==> config.mk <==
export PLATFORM = ihp-sg13g2
export DESIGN_NAME = serial_rx
export DESIGN_NICKNAME = d
export VERILOG_FILES = /design/src/rtl/global_pkg.sv /design/src/rtl/serial_rx_fifo.sv /design/src/rtl/serial_rx.sv
export SDC_FILE = /design/constraint.sdc
export NUM_CORES = 1
export LEC_CHECK = 0
export BUFFER_PORTS_ARGS = -buffer_cell sg13g2_buf_2
export CORE_MARGIN = 30
export CORE_UTILIZATION = 45
export DETAILED_ROUTE_END_ITERATION = 10
export PLACE_DENSITY_LB_ADDON = 0.12
export SYNTH_ARGS = -nofsm -noshare
export SYNTH_HDL_FRONTEND = slang
export SYNTH_HIERARCHICAL = 1
export SYNTH_SLANG_ARGS = --single-unit
==> constraint.sdc <==
create_clock -name Clk -period 3.1 [get_ports Clk]
set_input_delay 0.31 -clock Clk [delete_from_list [all_inputs] [get_ports Clk]]
set_output_delay 0.31 -clock Clk [all_outputs]
set_load 0.02 [all_outputs]
==> src/rtl/global_pkg.sv <==
// Shared constants and types for the serial receive front end.
package global_pkg;

  localparam int SERIAL_BIT_CYCLES = 174;
  localparam int SERIAL_FIFO_DEPTH = 16;

  typedef enum logic [1:0] {
    IDLE  = 2'd0,
    START = 2'd1,
    DATA  = 2'd2,
    STOP  = 2'd3
  } rx_state_t;

endpackage

==> src/rtl/serial_rx_fifo.sv <==
// Byte FIFO with registered read port, registered flags and an overrun pulse
// for pushes that find no free slot.
module serial_rx_fifo #(
  parameter int FIFO_DEPTH = 16
) (
  input  logic       Clk,
  input  logic       Rst,
  input  logic       Push,
  input  logic [7:0] Din,
  input  logic       Pop,
  output logic [7:0] Dout,
  output logic       Full,
  output logic       Empty,
  output logic       Overrun
);

  localparam int AW = $clog2(FIFO_DEPTH);
  localparam logic [AW:0] FULL_CNT = (AW + 1)'(FIFO_DEPTH);

  logic [7:0]    mem [FIFO_DEPTH];
  logic [AW-1:0] wr_ptr;
  logic [AW-1:0] rd_ptr;
  logic [AW:0]   count;
  logic [AW:0]   count_next;
  logic          do_push;
  logic          do_pop;

  // A pop frees a slot in the same cycle, so a push onto a full FIFO
  // alongside a pop still lands.
  assign do_pop  = Pop && (count != '0);
  assign do_push = Push && ((count != FULL_CNT) || do_pop);

  always_comb begin
    count_next = count;
    if (do_push && !do_pop) begin
      count_next = count + 1'b1;
    end else if (!do_push && do_pop) begin
      count_next = count - 1'b1;
    end
  end

  always_ff @(posedge Clk) begin
    if (do_push) begin
      mem[wr_ptr] <= Din;
    end
  end

  always_ff @(posedge Clk) begin
    if (Rst) begin
      wr_ptr  <= '0;
      rd_ptr  <= '0;
      count   <= '0;
      Dout    <= 8'h00;
      Full    <= 1'b0;
      Empty   <= 1'b1;
      Overrun <= 1'b0;
    end else begin
      if (do_push) begin
        wr_ptr <= wr_ptr + 1'b1;
      end
      if (do_pop) begin
        Dout   <= mem[rd_ptr];
        rd_ptr <= rd_ptr + 1'b1;
      end
      count   <= count_next;
      Full    <= (count_next == FULL_CNT);
      Empty   <= (count_next == '0);
      Overrun <= Push && !do_push;
    end
  end

endmodule

==> src/rtl/serial_rx.sv <==
// 8N1 serial receiver: line synchroniser, mid-bit sampling FSM and a byte
// FIFO feeding the receive DMA.
module serial_rx
  import global_pkg::*;
#(
  parameter int BIT_CYCLES = SERIAL_BIT_CYCLES,
  parameter int FIFO_DEPTH = SERIAL_FIFO_DEPTH
) (
  input  logic       Clk,
  input  logic       Rst,
  input  logic       RD,
  output logic [7:0] RX_Data,
  output logic       RX_Full,
  output logic       RX_Empty,
  input  logic       Data_Read,
  output logic       Frame_Err,
  output logic       Overrun
);

  localparam int CW = $clog2(BIT_CYCLES);
  localparam logic [CW-1:0] HALF_LOAD = CW'(BIT_CYCLES / 2 - 1);
  localparam logic [CW-1:0] FULL_LOAD = CW'(BIT_CYCLES - 1);

  logic          rd_meta;
  logic          rd_s;
  rx_state_t     state;
  logic [CW-1:0] bit_cnt;
  logic [2:0]    bit_idx;
  logic [7:0]    shreg;
  logic          push;

  always_ff @(posedge Clk) begin
    if (Rst) begin
      rd_meta <= 1'b1;
      rd_s    <= 1'b1;
    end else begin
      rd_meta <= RD;
      rd_s    <= rd_meta;
    end
  end

  always_ff @(posedge Clk) begin
    if (Rst) begin
      state     <= IDLE;
      bit_cnt   <= '0;
      bit_idx   <= '0;
      shreg     <= 8'h00;
      Frame_Err <= 1'b0;
    end else begin
      Frame_Err <= 1'b0;
      case (state)
        IDLE: begin
          if (!rd_s) begin
            bit_cnt <= HALF_LOAD;
            state   <= START;
          end
        end
        START: begin
          if (bit_cnt == '0) begin
            // A start bit that has gone high again by mid-bit is a glitch.
            if (rd_s) begin
              state <= IDLE;
            end else begin
              bit_cnt <= FULL_LOAD;
              bit_idx <= '0;
              state   <= DATA;
            end
          end else begin
            bit_cnt <= bit_cnt - 1'b1;
          end
        end
        DATA: begin
          if (bit_cnt == '0) begin
            shreg   <= {rd_s, shreg[7:1]};
            bit_cnt <= FULL_LOAD;
            bit_idx <= bit_idx + 1'b1;
            if (bit_idx == 3'd7) begin
              state <= STOP;
            end
          end else begin
            bit_cnt <= bit_cnt - 1'b1;
          end
        end
        STOP: begin
          if (bit_cnt == '0) begin
            Frame_Err <= !rd_s;
            state     <= IDLE;
          end else begin
            bit_cnt <= bit_cnt - 1'b1;
          end
        end
        default: state <= IDLE;
      endcase
    end
  end

  assign push = (state == STOP) && (bit_cnt == '0) && rd_s;

  serial_rx_fifo #(
    .FIFO_DEPTH(FIFO_DEPTH)
  ) u_fifo (
    .Clk    (Clk),
    .Rst    (Rst),
    .Push   (push),
    .Din    (shreg),
    .Pop    (Data_Read),
    .Dout   (RX_Data),
    .Full   (RX_Full),
    .Empty  (RX_Empty),
    .Overrun(Overrun)
  );

endmodule
==> ihp-sg13g2_excerpts/config.mk <==
# Some lines of ihp-sg13g2/config.mk
# The design's config.mk overrides what is set with ?=.
export DONT_USE_CELLS += \
sg13g2_lgcp_1 \
sg13g2_sighold \
sg13g2_slgcp_1 \
sg13g2_dfrbp_2
export CORE_MARGIN ?= 17.5
export PLACE_DENSITY ?= 0.65
export MIN_ROUTING_LAYER    ?= Metal2
export MAX_ROUTING_LAYER    ?= Metal5
==> ihp-sg13g2_excerpts/tech.lef <==
# Some lines of ihp-sg13g2/lef/sg13g2_tech.lef
LAYER Metal2
  TYPE ROUTING ;
  DIRECTION VERTICAL ;
  PITCH 0.48 ;
  WIDTH 0.20 ;
END Metal2
LAYER Metal3
  TYPE ROUTING ;
  DIRECTION HORIZONTAL ;
  PITCH 0.42 ;
  WIDTH 0.20 ;
END Metal3
LAYER Metal4
  TYPE ROUTING ;
  DIRECTION VERTICAL ;
  PITCH 0.48 ;
  WIDTH 0.20 ;
END Metal4
LAYER Metal5
  TYPE ROUTING ;
  DIRECTION HORIZONTAL ;
  PITCH 0.42 ;
  WIDTH 0.20 ;
END Metal5
# Some lines of ihp-sg13g2/lef/sg13g2_stdcell.lef
SITE CoreSite
  CLASS CORE ;
  SIZE 0.48 BY 3.78 ;
END CoreSite
==> ihp-sg13g2_excerpts/setRC.tcl <==
# Some lines of ihp-sg13g2/setRC.tcl
# Resistance in kohm and capacitance in pF, per um of wire. Final timing uses extracted values instead.
set_layer_rc -layer Metal2 -resistance 2.53519E-03 -capacitance 1.69121E-04
set_layer_rc -layer Metal3 -resistance 1.54329E-03 -capacitance 1.82832E-04
set_layer_rc -layer Metal4 -resistance 6.31424E-04 -capacitance 1.66454E-04
set_layer_rc -layer Metal5 -resistance 6.84051E-04 -capacitance 8.57431E-05
set_wire_rc -signal -resistance 2.07259E-03 -capacitance 1.73072E-04
set_wire_rc -clock -resistance 2.48603E-03 -capacitance 1.44812E-04
==> ihp-sg13g2_excerpts/cells.lib <==
/* An excerpt, not the whole library; the values are those that the flow read. Cells: for some kinds
   of gate, the type with the most instances after synthesis (run 1). Some cells of the worst setup
   path after layout (run 1) are included. Some of that path's arcs have their delay table, with
   only the index points near the path's slews and loads. Of an arc's conditions, only those that
   set its delay on the path are kept. Other cells, attributes and tables are omitted. */
/* ihp-sg13g2/lib/sg13g2_stdcell_typ_1p20V_25C.lib */
library (sg13g2_stdcell_typ_1p20V_25C) {
  delay_model : table_lookup;
  capacitive_load_unit (1,pf);
  leakage_power_unit : "1pW";
  time_unit : "1ns";
  voltage_unit : "1V";
  input_threshold_pct_fall : 50;
  input_threshold_pct_rise : 50;
  nom_temperature : 25;
  nom_voltage : 1.2;
  output_threshold_pct_fall : 50;
  output_threshold_pct_rise : 50;
  slew_lower_threshold_pct_fall : 20;
  slew_lower_threshold_pct_rise : 20;
  slew_upper_threshold_pct_fall : 80;
  slew_upper_threshold_pct_rise : 80;
  operating_conditions (sg13g2_stdcell_typ_1p20V_25C) {
    process : 1;
    temperature : 25;
    voltage : 1.2;
  }
  lu_table_template (TIMING_DELAY_7x7ds1) {
    variable_1 : input_net_transition;
    variable_2 : total_output_net_capacitance;
  }
  cell (sg13g2_dfrbpq_1) {
    area : 48.9888;
    cell_leakage_power : 510.516;
    pin (Q) {
      direction : "output";
      function : "IQ";
      timing () {
        related_pin : "CLK";
        timing_sense : non_unate;
        timing_type : rising_edge;
        cell_fall (TIMING_DELAY_7x7ds1) {
          index_1 ("0.0186, 0.0966, 0.174");
          index_2 ("0.0234, 0.039");
          values ( \
            "0.209118, 0.243731", \
            "0.246853, 0.281603", \
            "0.272107, 0.306819" \
          );
        }
      }
    }
    pin (CLK) {
      direction : "input";
      capacitance : 0.00276968;
    }
    pin (D) {
      direction : "input";
      capacitance : 0.00141962;
    }
    pin (RESET_B) {
      direction : "input";
      capacitance : 0.00508666;
    }
    ff (IQ,IQN) {
      clear : "RESET_B'";
      clocked_on : "CLK";
      next_state : "D";
    }
  }
  cell (sg13g2_inv_1) {
    area : 5.4432;
    pin (Y) {
      direction : "output";
      function : "!(A)";
      timing () {
        related_pin : "A";
        timing_sense : negative_unate;
        timing_type : combinational;
        cell_fall (TIMING_DELAY_7x7ds1) {
          index_1 ("0.0966, 0.174, 0.3294");
          index_2 ("0.0234, 0.039");
          values ( \
            "0.11785, 0.155482", \
            "0.151895, 0.196172", \
            "0.20284, 0.259958" \
          );
        }
      }
    }
    pin (A) {
      direction : "input";
      capacitance : 0.00286745;
    }
  }
  cell (sg13g2_mux2_1) {
    area : 18.144;
    cell_leakage_power : 246.339;
    pin (X) {
      direction : "output";
      function : "(!S*A0)+(S*A1)";
    }
    pin (A0) {
      direction : "input";
      capacitance : 0.00278055;
    }
    pin (A1) {
      direction : "input";
      capacitance : 0.00288461;
    }
    pin (S) {
      direction : "input";
      capacitance : 0.00505031;
    }
  }
  cell (sg13g2_mux2_2) {
    area : 19.9584;
    pin (X) {
      direction : "output";
      function : "(!S*A0)+(S*A1)";
      timing () {
        related_pin : "S";
        timing_sense : positive_unate;
        timing_type : combinational;
        when : "(!A0 * A1)";
        cell_fall (TIMING_DELAY_7x7ds1) {
          index_1 ("0.3294, 0.6408");
          index_2 ("0.001, 0.0468");
          values ( \
            "0.22366, 0.306787", \
            "0.281418, 0.371096" \
          );
        }
      }
    }
    pin (A0) {
      direction : "input";
      capacitance : 0.00277208;
    }
    pin (A1) {
      direction : "input";
      capacitance : 0.00287527;
    }
    pin (S) {
      direction : "input";
      capacitance : 0.00504218;
    }
  }
  cell (sg13g2_nand2_1) {
    area : 7.2576;
    cell_leakage_power : 81.2456;
    pin (Y) {
      direction : "output";
      function : "!(A*B)";
    }
    pin (A) {
      direction : "input";
      capacitance : 0.00288593;
    }
    pin (B) {
      direction : "input";
      capacitance : 0.00297812;
    }
  }
  cell (sg13g2_nand3_1) {
    area : 9.072;
    pin (Y) {
      direction : "output";
      function : "!(A*B*C)";
      timing () {
        related_pin : "C";
        timing_sense : negative_unate;
        timing_type : combinational;
        cell_fall (TIMING_DELAY_7x7ds1) {
          index_1 ("0.174, 0.3294, 0.6408");
          index_2 ("0.0234, 0.039, 0.0648, 0.108");
          values ( \
            "0.250183, 0.344842, 0.499122, 0.756678", \
            "0.295429, 0.395541, 0.55316, 0.811579", \
            "0.37037, 0.482429, 0.65214, 0.919915" \
          );
        }
      }
    }
    pin (A) {
      direction : "input";
      capacitance : 0.00287977;
    }
    pin (B) {
      direction : "input";
      capacitance : 0.00300949;
    }
    pin (C) {
      direction : "input";
      capacitance : 0.00297917;
    }
  }
  cell (sg13g2_nor3_1) {
    area : 9.072;
    pin (Y) {
      direction : "output";
      function : "!(A+B+C)";
      timing () {
        related_pin : "B";
        timing_sense : negative_unate;
        timing_type : combinational;
        cell_rise (TIMING_DELAY_7x7ds1) {
          index_1 ("0.0966, 0.174, 0.3294");
          index_2 ("0.001, 0.0234");
          values ( \
            "0.0964829, 0.298894", \
            "0.112423, 0.325133", \
            "0.133441, 0.375226" \
          );
        }
      }
    }
    pin (A) {
      direction : "input";
      capacitance : 0.00301098;
    }
    pin (B) {
      direction : "input";
      capacitance : 0.00302226;
    }
    pin (C) {
      direction : "input";
      capacitance : 0.00289876;
    }
  }
  cell (sg13g2_nor4_2) {
    area : 21.7728;
    pin (Y) {
      direction : "output";
      function : "!(A+B+C+D)";
      timing () {
        related_pin : "A";
        timing_sense : negative_unate;
        timing_type : combinational;
        cell_rise (TIMING_DELAY_7x7ds1) {
          index_1 ("0.0966, 0.174");
          index_2 ("0.001, 0.0468, 0.078");
          values ( \
            "0.13666, 0.41212, 0.597162", \
            "0.153314, 0.431654, 0.616906" \
          );
        }
      }
    }
    pin (A) {
      direction : "input";
      capacitance : 0.00575888;
    }
    pin (B) {
      direction : "input";
      capacitance : 0.00571716;
    }
    pin (C) {
      direction : "input";
      capacitance : 0.00567206;
    }
    pin (D) {
      direction : "input";
      capacitance : 0.00553397;
    }
  }
}
* Yosys cells after proc, flatten, opt, wreduce, memory -nomap -nowiden
Memory sizes are Yosys's and may differ from the RTL's. A register that Yosys moved wholly into a read port is not among the register bits.
Index checks and enable logic that the tools add are counted.
W data, S select, Z words.
** Cells by class
- Equality and inequality tests :: 14
- Multiply operators :: 0
- Bitwise operators :: 2
- Order comparisons :: 0
- Div/mod/pow operators :: 0
- Reduce and logical (&&, ||, !) cells :: 21
- Mux-type cells :: 21
- $add $sub $neg :: 6
- Shift-type cells :: 0
** Operators by type and width (number)
- $mux W8 :: 5
- $pmux W8 S4 :: 1
- $ne A2 B2 Y1 const B :: 7
- $mux W2 :: 6
- $mux W5 :: 2
- $mux W3 :: 3
- $add A4 B1 Y4 const B :: 2
- $logic_not A8 Y1 :: 1
- $pmux W2 S4 :: 1
- $sub A8 B1 Y8 const B :: 1
- $logic_and A1 B1 Y1 :: 7
- $pmux W3 S2 :: 1
- $add A5 B1 Y5 const B :: 1
- $eq A5 B5 Y1 const B :: 1
- $logic_not A5 Y1 :: 1
- $ne A5 B5 Y1 const B :: 1
- $reduce_and A5 Y1 :: 1
- $reduce_bool A5 Y1 :: 1
- $sub A5 B1 Y5 const B :: 1
- $eq A2 B2 Y1 const B :: 2
- $reduce_and A4 Y1 :: 1
- $add A3 B1 Y3 const B :: 1
- $eq A3 B3 Y1 const B :: 1
- $logic_not A1 Y1 :: 3
- other kinds (10) :: 12
** Word-level totals
- RAM bits :: 128
- Bits of input ports :: 4
- Memories :: 1
- Bits in read-only memories :: 0
- Register bits after elaboration :: 40
- Latch bits :: 0
- Output and inout bits :: 12
** Memories
- u_fifo.mem :: words 16, width 8, rd ports 1, clocked after memory_dff 1, write ports 1, RTL line serial_rx_fifo.sv:20 : logic [7:0] mem [FIFO_DEPTH];

* Longest topological paths before layout
Gate-level depths: netlist (run 1).
- Word-level depth :: 9
- Depth in mapped cells :: 10

* By module
The synthesis (run 1) kept the hierarchy.
** Modules (own cells, without submodules)
- serial_rx_fifo :: times used 1, cells an instance 504, sequential area each 7446.3 sq um, area each 13285.0 sq um
- serial_rx :: times used 1, cells an instance 151, sequential area each 1175.7 sq um, area each 2429.4 sq um

* Worst setup path before layout (run 1)
No wires, ideal clock.
- Path type :: register to register
- Start :: register bit_cnt[3]
- End :: register u_fifo.Full
- Arrival time :: 1.504 ns
- Required time :: 2.982 ns
- Library setup time :: 0.118 ns
- Cell stages (with the launch flop) :: 11
- Buffers on the path :: 2
- Slack :: 1.478 ns
- Clock period less this slack :: 1.622 ns
- Cell sequence :: dfrbpq_1 nor4_2 nand3_1 buf_2 nor3_1 buf_4 nand3b_1 nor3_1 mux2_1 nor2b_1 and3_1
** On the way
- Longest elaborated chain between the ends :: 9
- Elaborated cells on any way between the ends :: 10
- Classes of those cells :: eq/ne: 1; mux: 2; reduce/logical: 7
** Ends and longest elaborated chain
- start, declared :: RTL line serial_rx.sv:27 : logic [CW-1:0] bit_cnt;
- start signal, assigned :: RTL line serial_rx.sv:69 : bit_cnt <= bit_cnt - 1'b1;
- start signal, assigned :: RTL line serial_rx.sv:81 : bit_cnt <= bit_cnt - 1'b1;
- start signal, assigned :: RTL line serial_rx.sv:89 : bit_cnt <= bit_cnt - 1'b1;
- $logic_not A8 Y1 * :: RTL line serial_rx.sv:97 : assign push = (state == STOP) && (bit_cnt == '0) && rd_s;
- $logic_and A1 B1 Y1 * (2 in series) :: RTL line serial_rx.sv:97
- net push :: RTL line serial_rx.sv:30 : logic push;
- $logic_and A1 B1 Y1 * :: RTL line serial_rx_fifo.sv:31 : assign do_push = Push && ((count != FULL_CNT) || do_pop);
- $logic_not A1 Y1 :: RTL line serial_rx_fifo.sv:37 : end else if (!do_push && do_pop) begin
- $logic_and A1 B1 Y1 :: RTL line serial_rx_fifo.sv:37
- $mux W5 :: RTL line serial_rx_fifo.sv:37
- $mux W5 * :: RTL line serial_rx_fifo.sv:35 : if (do_push && !do_pop) begin
- $eq A5 B5 Y1 * :: RTL line serial_rx_fifo.sv:66 : Full <= (count_next == FULL_CNT);
- end signal, assigned :: RTL line serial_rx_fifo.sv:66
- end, declared :: RTL line serial_rx_fifo.sv:12 : output logic Full,
The timed path passes the listed nets; every way through them passes the cells marked *.
A chain may end at the register's enable or synchronous reset.

* Worst setup path after layout (run 1)
- Start :: register bit_cnt[3]
- End :: memory u_fifo.mem[9][2]
** On the way
- Longest elaborated chain between the ends :: 6
** Ends and longest elaborated chain
- $logic_not A8 Y1 :: RTL line serial_rx.sv:97
- $logic_and A1 B1 Y1 (2 in series) :: RTL line serial_rx.sv:97
- net push :: RTL line serial_rx.sv:30
- $logic_and A1 B1 Y1 :: RTL line serial_rx_fifo.sv:31
- $mux W1 :: RTL line serial_rx_fifo.sv:43 : if (do_push) begin
- $mux W1 (implied by the code) :: RTL line serial_rx_fifo.sv:44 : mem[wr_ptr] <= Din;
- end, declared :: RTL line serial_rx_fifo.sv:20
The timed path passes the listed nets, and every way through them passes these cells.

* The excerpt's cells in the synthesized netlist (run 1)
** Instances and area
- dfrbpq_1 :: number 176, total area 8622.0 sq um
- mux2_1 :: number 128, total area 2322.4 sq um
- nand2_1 :: number 40, total area 290.3 sq um
- inv_1 :: number 14, total area 76.2 sq um
- nand3_1 :: number 13, total area 117.9 sq um
- nor3_1 :: number 9, total area 81.6 sq um
- nor4_2 :: number 5, total area 108.9 sq um
- mux2_2 :: number 3, total area 59.9 sq um
- other types (33) :: number 267, total area 4035.2 sq um
- all cells :: number 655, total area 15714.4 sq um

* Worst setup path after layout (run 1), arc by arc
With extracted wires. A load is pins plus wire; the timer also models wire resistance, so a delay can differ from the table's value at that load.
** Start of the path
- Path type :: register to register
- Launch clock arrival :: 0.3668 ns
** Arcs
- dfrbpq_1 :: timing arc CLK -> Q, edges rise -> fall, wire delay to the input 0.0000 ns, input transition 0.0272 ns, load capacitance 0.0334 pF, arc delay 0.2353 ns, arrival at the output 0.6021 ns
- nor4_2 :: timing arc A -> Y, edges fall -> rise, wire delay to the input 0.0003 ns, input transition 0.1077 ns, load capacitance 0.0163 pF, arc delay 0.2309 ns, arrival at the output 0.8333 ns
- nand3_1 :: timing arc C -> Y, edges rise -> fall, wire delay to the input 0.0002 ns, input transition 0.1915 ns, load capacitance 0.0356 pF, arc delay 0.3297 ns, arrival at the output 1.1632 ns
- nor3_1 :: timing arc B -> Y, edges fall -> rise, wire delay to the input 0.0006 ns, input transition 0.3198 ns, load capacitance 0.0203 pF, arc delay 0.3384 ns, arrival at the output 1.5022 ns
- inv_1 :: timing arc A -> Y, edges rise -> fall, wire delay to the input 0.0004 ns, input transition 0.3081 ns, load capacitance 0.0246 pF, arc delay 0.2000 ns, arrival at the output 1.7026 ns
- nor4_2 :: timing arc C -> Y, edges fall -> rise, wire delay to the input 0.0004 ns, input transition 0.1401 ns, load capacitance 0.0212 pF, arc delay 0.2484 ns, arrival at the output 1.9513 ns
- nand3_1 :: timing arc C -> Y, edges rise -> fall, wire delay to the input 0.0001 ns, input transition 0.2345 ns, load capacitance 0.0699 pF, arc delay 0.5496 ns, arrival at the output 2.5010 ns
- mux2_2 :: timing arc S -> X, edges fall -> fall, wire delay to the input 0.0023 ns, input transition 0.5840 ns, load capacitance 0.0026 pF, arc delay 0.2741 ns, arrival at the output 2.7774 ns
** At the end point
- Arrival time :: 2.7774 ns
- Required time :: 3.3533 ns
- Slack :: 0.5759 ns

==> results.md, run 1 <==
- Post-synthesis register bit count: 176
- Tmin final: roughly 2.5 ns
- Failing checks: max-fanout violations
- Layout Utilization: a little over half
- DRT iter0 DRCs: 240
- Boundary Pins: 16
- WL/cell: ~28 microns
- IO buf count: 15
- Status: finished with violations
- VDD IR max: about 5.2 mV
- P_leak: between 1000 and 1500 nW
- Die Y: between 200 and 250 microns
- Pin count of the biggest net entering global routing: 17
- Hold_ws: approximately 0.1 ns
- Area contributors post-synth: dfrbpq_1 (55%), mux2_1 (15%), mux4_1 (9.7%)
- CP Max Fanout: 8
- Number of antenna diodes: 0
- Post-Route WL: 25.1 mm
- Area occupied by multi-input gates: around 0.0061 sq mm
- Sequential element share of the synthesized area: between 50% and 60%
- Final #Nets: just under 900
- Vias in the first global route: 5794
- Post-CTS Resized: 0
- Post-route DRC: 0
- Cts hold-fix bufs: 0
- Initial Util: 45.6%
- Max-cap violations: 0
- Antenna violations before repair: 0
- Final Cycle Share: between 80% and 90%
- Synthesis warning total: 4
- Slew HR: about three quarters
- TritonCTS clock tree: built
- Syn_area_per_cell: between 20 and 25 sq um
- Pre-Repair DR Iteration Count: 4
- CP Capture Type: flip-flop
- Mapped cell area: about 0.016 sq mm
- R2R Setup Slk: roughly 0.58 ns
- Synth Flop Type: dfrbpq_1
- DP Wirelength: around 18 mm
- Clock Skews: just over 0.01 ns
- Root buf cell: buf_8
- Gr ovfl total: 0
- Clock buffer count from CTS: between 40 and 50
- Pwr/cell area: around 320 mW/mm^2
- Max Clk Rate: about 400 MHz
- Max-fanout violation count: 1
- Endpoints failing setup: 0
- Final Max Tran Viols: 0
- Row Count: ~50
- Crit start category: flip-flop
- GRT Total Usage: about 5.6%
- Die area: 0.0609 sq mm
- Hold/Removal Path Class: input port to flip-flop
- Total setup buffers inserted after CTS: 0
- Gpl congestion: around 0.47
- Setup TNS: 0 ns
- First-pass GRT wire length: 39.8 mm
- Via density: roughly 5.9
- Via count: about 5300
- Die X: about 250 microns
- CP Class: flip-flop to flip-flop
- Worst slew pin tran: ~0.6 ns
- Arrival @ worst endpoint: 2.78 ns
- Core area: between 0.03 and 0.04 sq mm
- Post-route ant nets: 0
- Worst EP required: about 3.4 ns
- Clk sinks: ~180
- Filler Cells Inserted: around 1800
- RSZ-0062 raised after global routing: false
- Cell count after synthesis: about 660
- Tap cells: 0
- Top-area cell type share of the netlist area: 54.9%
- Count of cell types in the netlist: 41
- Biggest area consumer among synthesized cells: dfrbpq_1
- Layout area overhead: 15.9%
- Final Hold Fails: 0
- FF+latch area: 0.00862 sq mm
- Fraction of layout cells with a size suffix above 1: about a tenth
- Htree depth: 5
- Clock Path Buffers: 3
- CTS clock-pin slew for the worst setup and hold paths: about 0.03 ns
- Skew-Pair Late Insertion Delay: approximately 0.38 ns
==> layout make-up <==
cell class / count / area share [%]
clock inverters: 16 / 0.478
multi-input cells: 399 / 33.8
flip-flops and latches: 176 / 47.4
inverters: 14 / 0.419
clock buffers: 49 / 8.26
repair buffers: 64 / 2.70
tie cells: 176 / 7.02
==> synth_stat cells (9+ instances only) <==
master    count
a21oi_1      31
buf_1        29
buf_4         9
buf_8        19
dfrbpq_1    176
inv_1        14
mux2_1      128
mux4_1       40
nand2_1      40
nand2b_1     19
nand3_1      13
nor2_1       22
nor2b_1      12
nor3_1        9
o21ai_1      16
==> registers in the layout, indices dropped and copies added (netlist names) <==
signal / cells
bit_cnt: 8
rd_meta: 1
shreg: 8
u_fifo/mem: 128
u_fifo/Overrun: 1
u_fifo/Full: 1
state: 2
u_fifo/Dout: 8
rd_s: 1
u_fifo/wr_ptr: 4
u_fifo/rd_ptr: 4
u_fifo/count: 5
Frame_Err: 1
bit_idx: 3
u_fifo/Empty: 1
==> final timing paths <==
kind                            to  depth (start not counted)       start
setup / recovery  u_fifo/mem[9][2]                          7  bit_cnt[3]
setup reg to reg  u_fifo/mem[9][2]                          7  bit_cnt[3]
hold / removal          bit_idx[0]                          2         Rst
hold reg to reg               rd_s                          1     rd_meta
==> critical path: stages (launching register included) <==
cell	delay (ns)
dfrbpq_1	0.24
nor4_2	0.23
nand3_1	0.33
nor3_1	0.34
inv_1	0.20
nor4_2	0.25
nand3_1	0.55
mux2_2	0.27
==> through the flow <==
step / std cells / instance area, sq um / power, mW / setup slack (ns)
2_1_floorplan: 829 / 17000 / 3.46 / 1.48
3_3_place_gp: 829 / 16600 / 3.48 / 0.688
3_5_place_dp: 829 / 16600 / 3.49 / 0.558
4_1_cts: 894 / 18200 / 5.78 / 0.557
5_1_grt: 894 / 18200 / 5.92 / 0.372
6_report: 894 / 18200 / 5.75 / 0.576
==> cell families after synthesis <==
kind of cell / count (synthesis) / synth area share (%)
multiplexers: 171 / 24.9
AO/OA/AOI/OAI: 66 / 4.33
buffers and inverters: 78 / 5.91
AND/OR/NAND/NOR: 150 / 8.83
flip-flops: 176 / 54.9
other: 2 / 0.0924
XOR/XNOR: 12 / 1.11
==> where the power goes <==
group          switching (mW)  internal (mW)
registers              0.0230           3.11
logic                   0.162          0.172
clock network           0.735           1.55
==> per-layer routing <==
layer	GRT usage (%)	up-vias	wire length (microns)
Metal1	-	2803	-
Metal2	13.3	2417	13400
Metal3	9.35	50	11600
Metal4	0	0	221
Metal5	0	-	0
==> cells in the final DEF, fill, tap and decap left out, types with 7 or more instances in the layout <==
cell type,n
a21o_1,8
xnor2_1,8
nor2b_1,12
inv_1,30
nand2_1,40
tiehi,176
buf_8,33
nor3_1,9
buf_16,16
mux2_1,128
dfrbpq_1,176
a21oi_1,31
buf_2,15
mux4_1,40
o21ai_1,16
nand3_1,13
buf_1,49
a221oi_1,7
nand2b_1,19
nor2_1,22
(Power assumes the default switching activity.)
==> run 2: changes to the inputs <==
Settings changed: ABC_AREA set to 1.
Clock period 3.1 ns to 2.6 ns, I/O delays scaled along.
==> run 2 against run 1 <==
The flow still finishes with violations (max-fanout violations). Critical endpoint is now u_fifo/mem[11][2]. Count of clock-buffer cells in the layout did not move. Wire length rose by 17%. Cell count rose by 38%.
==> results.md, run 2 <==
- Status: finished with violations
- Failing checks: max-fanout violations
- Vias in the first global route: 7058 (+22%)
- TritonCTS clock tree: built
- Layout area overhead: 20.4%
- Clock Path Buffers: 3 (unchanged)
- Simple-Gate Fraction of Synth Area: 23.0% (+14 points)
- Fraction of layout cells with a size suffix above 1: 7.03% (-2.4 points)
- Via count: 6939 (+32%)
- CP Max Fanout: 6 (-2)
- Commonest non-fill, non-tap cells in the layout: nand2_1 (183), dfrbpq_1 (176), tiehi (176)
- DRT iter0 DRCs: 318 (+33%)
- Area contributors post-synth: dfrbpq_1 (57%), o21ai_1 (8.9%), nand2_1 (8.7%)
- Cell count after synthesis: 956 (+46%)
- Commonest non-fill, non-tap cell in the layout: nand2_1
- Critical R2R Launch: bit_cnt[0]
- CP Capture Type: flip-flop
- R2R Setup Slk: 0.31 ns (-0.26 ns)
- Hold path depth: 2 (unchanged)
- Post-place setup slack: 0.279 ns (-0.279 ns)
- Number of antenna diodes: 0 (unchanged)
- FF-to-FF End: u_fifo/mem[11][2]
- Root buf cell: buf_8
- RSZ-0062 raised after global routing: false
- Final Instance Area: 0.0183 sq mm (+0.56%)
- Pwr/cell area: 426 mW/mm^2 (+35%)
- Compound-Gate Fraction of Synth Area: 14.1% (+9.8 points)
- VDD IR max: 5.07 mV (-2.9%)
- Crit start category: flip-flop
- Final Cycle Share: 88.0% (+6.6 points)
- Endpoints failing setup: 0 (unchanged)
- Pin count of the biggest net entering global routing: 17 (unchanged)
- Gr ovfl total: 0 (unchanged)
- Arrival @ worst endpoint: 2.53 ns (-0.25 ns)
- GRT Total Usage: 6.76% (+1.2 points)
- Antenna violations before repair: 0 (unchanged)
- DP Wirelength: 22.3 mm (+21%)
- Biggest area consumer among synthesized cells: dfrbpq_1
- Mapped cell area: 0.0152 sq mm (-3.2%)
- Htree depth: 5 (unchanged)
- Via density: 5.61 (-4.8%)
- Synth Flop Type: dfrbpq_1
- Mux share of post-synthesis cell area: 0% (-25 points)
- Gpl congestion: 0.459 (-2.8%)
- Tmin final: 2.29 ns (-0.235 ns)
- Clock Skews: 0.00702 ns (-0.00326 ns)
- Most instantiated library cell after synthesis: nand2_1
- Skew-Pair Late Insertion Delay: 0.37 ns (about the same)
- Clk sinks: 176 (unchanged)
- P_leak: 1020 nW (-9.8%)
- WHS Endpoint: u_fifo/Dout[7]
- Final worst slack: 0.311 ns (-0.265 ns)
- Placed insts: 1172 (+41%)
- Pre-Repair DR Iteration Count: 4 (unchanged)
- Max Clk Rate: 437 MHz (+10%)
- Slew HR: 86.9% (+10 points)
- Synthesis warning total: 4 (unchanged)
- Die X: 244 microns (-1.2%)
- Max-cap violations: 0 (unchanged)
- Final Max Tran Viols: 0 (unchanged)
- First-pass GRT wire length: 46.0 mm (+16%)
- Count of cell types in the netlist: 30 (-27%)
- Row Count: 48 (-2.0%)
- Final #Nets: 1227 (+39%)
- Die area: 0.0595 sq mm (-2.4%)
- Initial Util: 45.7% (+0.17 points)
- Core area: 0.0333 sq mm (-3.6%)
- Post-synth top cells: nand2_1 (183), dfrbpq_1 (176), o21ai_1 (150)
- WL/cell: 23.8 microns (-15%)
- Final Hold Fails: 0 (unchanged)
- Syn_area_per_cell: 15.9 sq um (-34%)
- CP Class: flip-flop to flip-flop
- Post-Route WL: 29.4 mm (+17%)
- Total setup buffers inserted after CTS: 0 (unchanged)
- Worst slew pin tran: 0.328 ns (-0.256 ns)
- Post-route DRC: 0 (unchanged)
- Die Y: 244 microns (-1.2%)
- Fin cells: 1237 (+38%)
- IO buf count: 15 (unchanged)
- Max-fanout violation count: 1 (unchanged)
- Clock buffer count from CTS: 49 (unchanged)
- Cts hold-fix bufs: 0 (unchanged)
- Post-route ant nets: 0 (unchanged)
- Setup TNS: 0 ns (unchanged)
- Hold/Removal Path Class: input port to flip-flop
- CTS clock-pin slew for the worst setup and hold paths: 0.03 ns (about the same)
- Post-Place Cell Area: 0.0167 sq mm (+0.61%)
- Worst EP required: 2.84 ns (-0.51 ns)
- Sequential element share of the synthesized area: 56.7% (+1.8 points)
- Main combinational cell family by area after synthesis: simple AND/OR/NAND/NOR gates
- Largest register by flop count: u_fifo/mem
- Boundary Pins: 16 (unchanged)
- Post-CTS Resized: 0 (unchanged)
- Top-area cell type share of the netlist area: 56.7% (+1.8 points)
- Min-delay src: Rst
- Worst reg-to-reg path cell count: 12 (+5)
- Max reg flops: 128 (unchanged)
- Hold_ws: 0.0519 ns (-0.0453 ns)
- Post-synthesis xor/xnor area fraction: 0.382% (-0.73 points)
- Post-synthesis register bit count: 176 (unchanged)
- Tap cells: 0 (unchanged)
-- run 2: cell count changes in the layout (fill, tap and decap cells not counted), sizes merged, moves of 8 or more --
| cell | delta |
|---|---|
| nand2 | +143 |
| nor2b | -8 |
| inv | +37 |
| nand2b | +39 |
| buf | +45 |
| a21o | -8 |
| mux2 | -131 |
| a21oi | +32 |
| nor2 | +35 |
| o21ai | +134 |
| nand3 | +85 |
| mux4 | -40 |
-- run 2: critical path, cell delays in order (launching register included) --
cell and delay (ns):
dfrbpq_1 0.22, nor2_2 0.08, nand3_1 0.18, nor3_2 0.19
nand3_1 0.14, nor3_1 0.23, nor2b_2 0.26, inv_4 0.06
nor2_2 0.07, and2_1 0.15, nand3_1 0.30, buf_1 0.19
o21ai_1 0.09
-- run 2: worst max path at each step --
stage | to | start | cells after the start
6_report | u_fifo/mem[11][2] | bit_cnt[0] | 12
5_1_grt | u_fifo/mem[11][2] | bit_cnt[0] | 12
4_1_cts | u_fifo/mem[11][2] | bit_cnt[0] | 12
3_5_place_dp | u_fifo/mem[11][1] | bit_cnt[0] | 12
3_3_place_gp | u_fifo/mem[11][2] | bit_cnt[0] | 13
2_1_floorplan | u_fifo/mem[15][6] | bit_cnt[0] | 16
-- run 2: power by group --
group,internal (mW),switching [mW]
Combinational,0.365,0.785
Clock,1.84,0.878
Sequential,3.86,0.0696
-- run 2: metal layers --
layer | vias up | wire length (microns) | track usage [%]
Metal1 | 3701 | - | -
Metal2 | 3128 | 15100 | 16.4
Metal3 | 110 | 13300 | 11.1
Metal4 | 0 | 970 | 0
Metal5 | - | 0 | 0
-- run 2: metrics by stage --
step           total power, mW  utilization (%)
5_1_grt                   8.15             55.0
6_report                  7.80             55.0
2_1_floorplan             4.74                -
3_3_place_gp              5.11             50.3
4_1_cts                   7.85             55.0
3_5_place_dp              5.12             50.3
-- run 2: cell families (layout without fill, tap and decap cells) --
kind of cell              count (synthesis)  after routing
and+or+nand+nor                         426            426
AOI/OAI and AO/OA                       230            230
DFF                                     176            176
buffers and inverters                   118            225
xor gates and xnor gates                  4              4
other                                     2            176
-- run 2: cell type report --
class,instances,area [sq um]
Fill cell,1862,15000
Sequential cell,176,8620
Multi-Input combinational cell,660,5700
Clock buffer,49,1500
Tie cell,176,1280
Timing Repair Buffer,109,827
Inverter,51,288
Clock inverter,16,87.1
==> run 3: changes to the inputs <==
Settings changed: ABC_AREA 1 to not set, MAX_ROUTING_LAYER set to Metal4.
==> run 3 against run 2 <==
The flow still finishes with violations (max-fanout violations). Global-route usage rose by 1.0 points. Count of clock-buffer cells in the layout did not move. Non-clock buffer count shrank 37. Clock skew about the same. Cell count is 27% lower. Sequential power decreased by 5%. Setup slack gained 0.075 ns. Maximum frequency up 3.4%. Cell area is 0.22% lower. Sequential share of layout area rose by 0.10 points. Critical path type unchanged. Largest cell class unchanged. Highest routed layer unchanged.
==> results.md, run 3 (synthesized netlist as in run 1, its figures left out) <==
- Status: finished with violations
- Failing checks: max-fanout violations
- TritonCTS clock tree: built
- Pwr/cell area: 376 mW/mm^2 (-12%)
- Fraction of layout cells with a size suffix above 1: 9.53% (+2.5 points)
- Post-route DRC: 0 (unchanged)
- CP Class: flip-flop to flip-flop
- Final Max Tran Viols: 0 (unchanged)
- Die area: 0.0609 sq mm (+2.5%)
- Commonest non-fill, non-tap cells in the layout: dfrbpq_1 (176), tiehi (176), mux2_1 (128)
- Cts hold-fix bufs: 0 (unchanged)
- Routed Metal4 length: 152 microns (-84%)
- Min-delay src: RD
- Antenna violations before repair: 0 (unchanged)
- Pin count of the biggest net entering global routing: 17 (unchanged)
- GRT Total Usage: 7.81% (+1.0 points)
- WL/cell: 28.3 microns (+19%)
- Setup TNS: 0 ns (unchanged)
- Final Hold Fails: 0 (unchanged)
- Gr ovfl total: 0 (unchanged)
- Die X: 247 microns (+1.2%)
- DRT iter0 DRCs: 204 (-36%)
- DP Wirelength: 18.7 mm (-16%)
- Final #Nets: 892 (-27%)
- CP Max Fanout: 8 (+2)
- Gpl congestion: 0.582 (+27%)
- Critical Path Start: bit_cnt[3]
- Skew-Pair Late Insertion Delay: 0.37 ns (about the same)
- RSZ-0062 raised after global routing: false
- Clock Skews: 0.00675 ns (-0.000273 ns)
- Slew HR: 80.3% (-6.6 points)
- WL Metal2: 13.4 mm (-11%)
- Tmin final: 2.21 ns (-0.0751 ns)
- Arrival @ worst endpoint: 2.46 ns (-0.07 ns)
- Clk sinks: 176 (unchanged)
- Root buf cell: buf_8
- Hold/Removal Path Class: input port to flip-flop
- Core area: 0.0345 sq mm (+3.7%)
- Max Clk Rate: 452 MHz (+3.4%)
- Tap cells: 0 (unchanged)
- Post-Place Cell Area: 0.0167 sq mm (-0.24%)
- Via density: 5.78 (+3.1%)
- Critical R2R Launch: bit_cnt[3]
- Row Count: 49 (+2.1%)
- Max reg flops: 128 (unchanged)
- Worst slew pin tran: 0.494 ns (+0.166 ns)
- IO buf count: 15 (unchanged)
- CP Capture Type: flip-flop
- Initial Util: 45.6% (-0.17 points)
- CTS clock-pin slew for the worst setup and hold paths: 0.03 ns (about the same)
- Largest register by flop count: u_fifo/mem
- Final Cycle Share: 85.1% (-2.9 points)
- Worst EP required: 2.85 ns (about the same)
- Clock Path Buffers: 3 (unchanged)
- Pre-Repair DR Iteration Count: 4 (unchanged)
- Crit start category: flip-flop
- Die Y: 247 microns (+1.2%)
- Post-route ant nets: 0 (unchanged)
- Final worst slack: 0.387 ns (+0.0751 ns)
- Number of antenna diodes: 0 (unchanged)
- Htree depth: 5 (unchanged)
- Endpoints failing setup: 0 (unchanged)
- Boundary Pins: 16 (unchanged)
- Post-place setup slack: 0.414 ns (+0.135 ns)
- Layout area overhead: 16.3%
- Vias in the first global route: 5857 (-17%)
- Max-cap violations: 0 (unchanged)
- P_leak: 1120 nW (+9.8%)
- Final Instance Area: 0.0183 sq mm (-0.22%)
- Total setup buffers inserted after CTS: 0 (unchanged)
- Clock buffer count from CTS: 49 (unchanged)
- Max-fanout violation count: 1 (unchanged)
- Post-CTS Resized: 0 (unchanged)
- First-pass GRT wire length: 40.4 mm (-12%)
- Via count: 5215 (-25%)
- VDD IR max: 5.98 mV (+18%)
- Post-Route WL: 25.5 mm (-13%)
- Wire length on Metal3: 12.0 mm (-10%)
- Overall power: 6.87 mW (-12%)
-- run 3: cell count changes in the layout (fill, tap and decap cells not counted), moves of 28 or more --
cell / previous run / this run
o21ai_1: 150 / 16
a21oi_1: 63 / 31
nand3_1: 98 / 13
mux4_1: 0 / 40
nand2b_1: 58 / 19
nor2_1: 50 / 22
buf_1: 92 / 55
inv_1: 63 / 30
mux2_1: 0 / 128
nand2_1: 183 / 40
-- run 3: layout make-up --
cell class                      count  area [sq um]
Clock inverter                     16          87.1
Inverter                           14          76.2
Fill cell                        1839         16200
Timing Repair Buffer               72           553
Sequential cell                   176          8620
Tie cell                          176          1280
Multi-Input combinational cell    399          6150
Clock buffer                       49          1500
-- run 3: worst max-delay path, stage by stage (launching register included) --
cell and delay, ns:
dfrbpq_1 0.23, nor4_2 0.25, nand3_1 0.15, nor3_1 0.32, inv_1 0.21, nor4_2 0.24
nand3_1 0.45, mux2_2 0.25
-- run 3: final timing paths --
kind | endpoint | slack (ns) | depth (start not counted)
worst max-delay path | u_fifo/mem[9][2] | 0.39 | 7
worst min-delay path | rd_meta | 0.06 | 2
worst max register to register | u_fifo/mem[9][2] | 0.39 | 7
worst min register to register | rd_s | 0.28 | 1
-- run 3: layer usage --
metal | global-route usage [%] | part of all wire [%] | vias to the layer above
Metal1 | - | - | 2821
Metal3 | 9.71 | 47 | 21
Metal2 | 13.2 | 52 | 2373
Metal5 | - | 0 | -
Metal4 | 0.0211 | 0.60 | 0
-- run 3: power by group --
group / switching, mW / internal, mW
clock: 0.885 / 1.84
combinational: 0.195 / 0.207
sequential: 0.0298 / 3.71
-- run 3: per-stage QoR --
stage	std cells	hold slack (ns)	util (%)
3_3_place_gp	837	0.267	48.3
6_report	902	0.0562	53.0
4_1_cts	902	0.0366	53.0
5_1_grt	902	0.0348	53.0
3_5_place_dp	837	0.274	48.3
2_1_floorplan	829	0.266	-
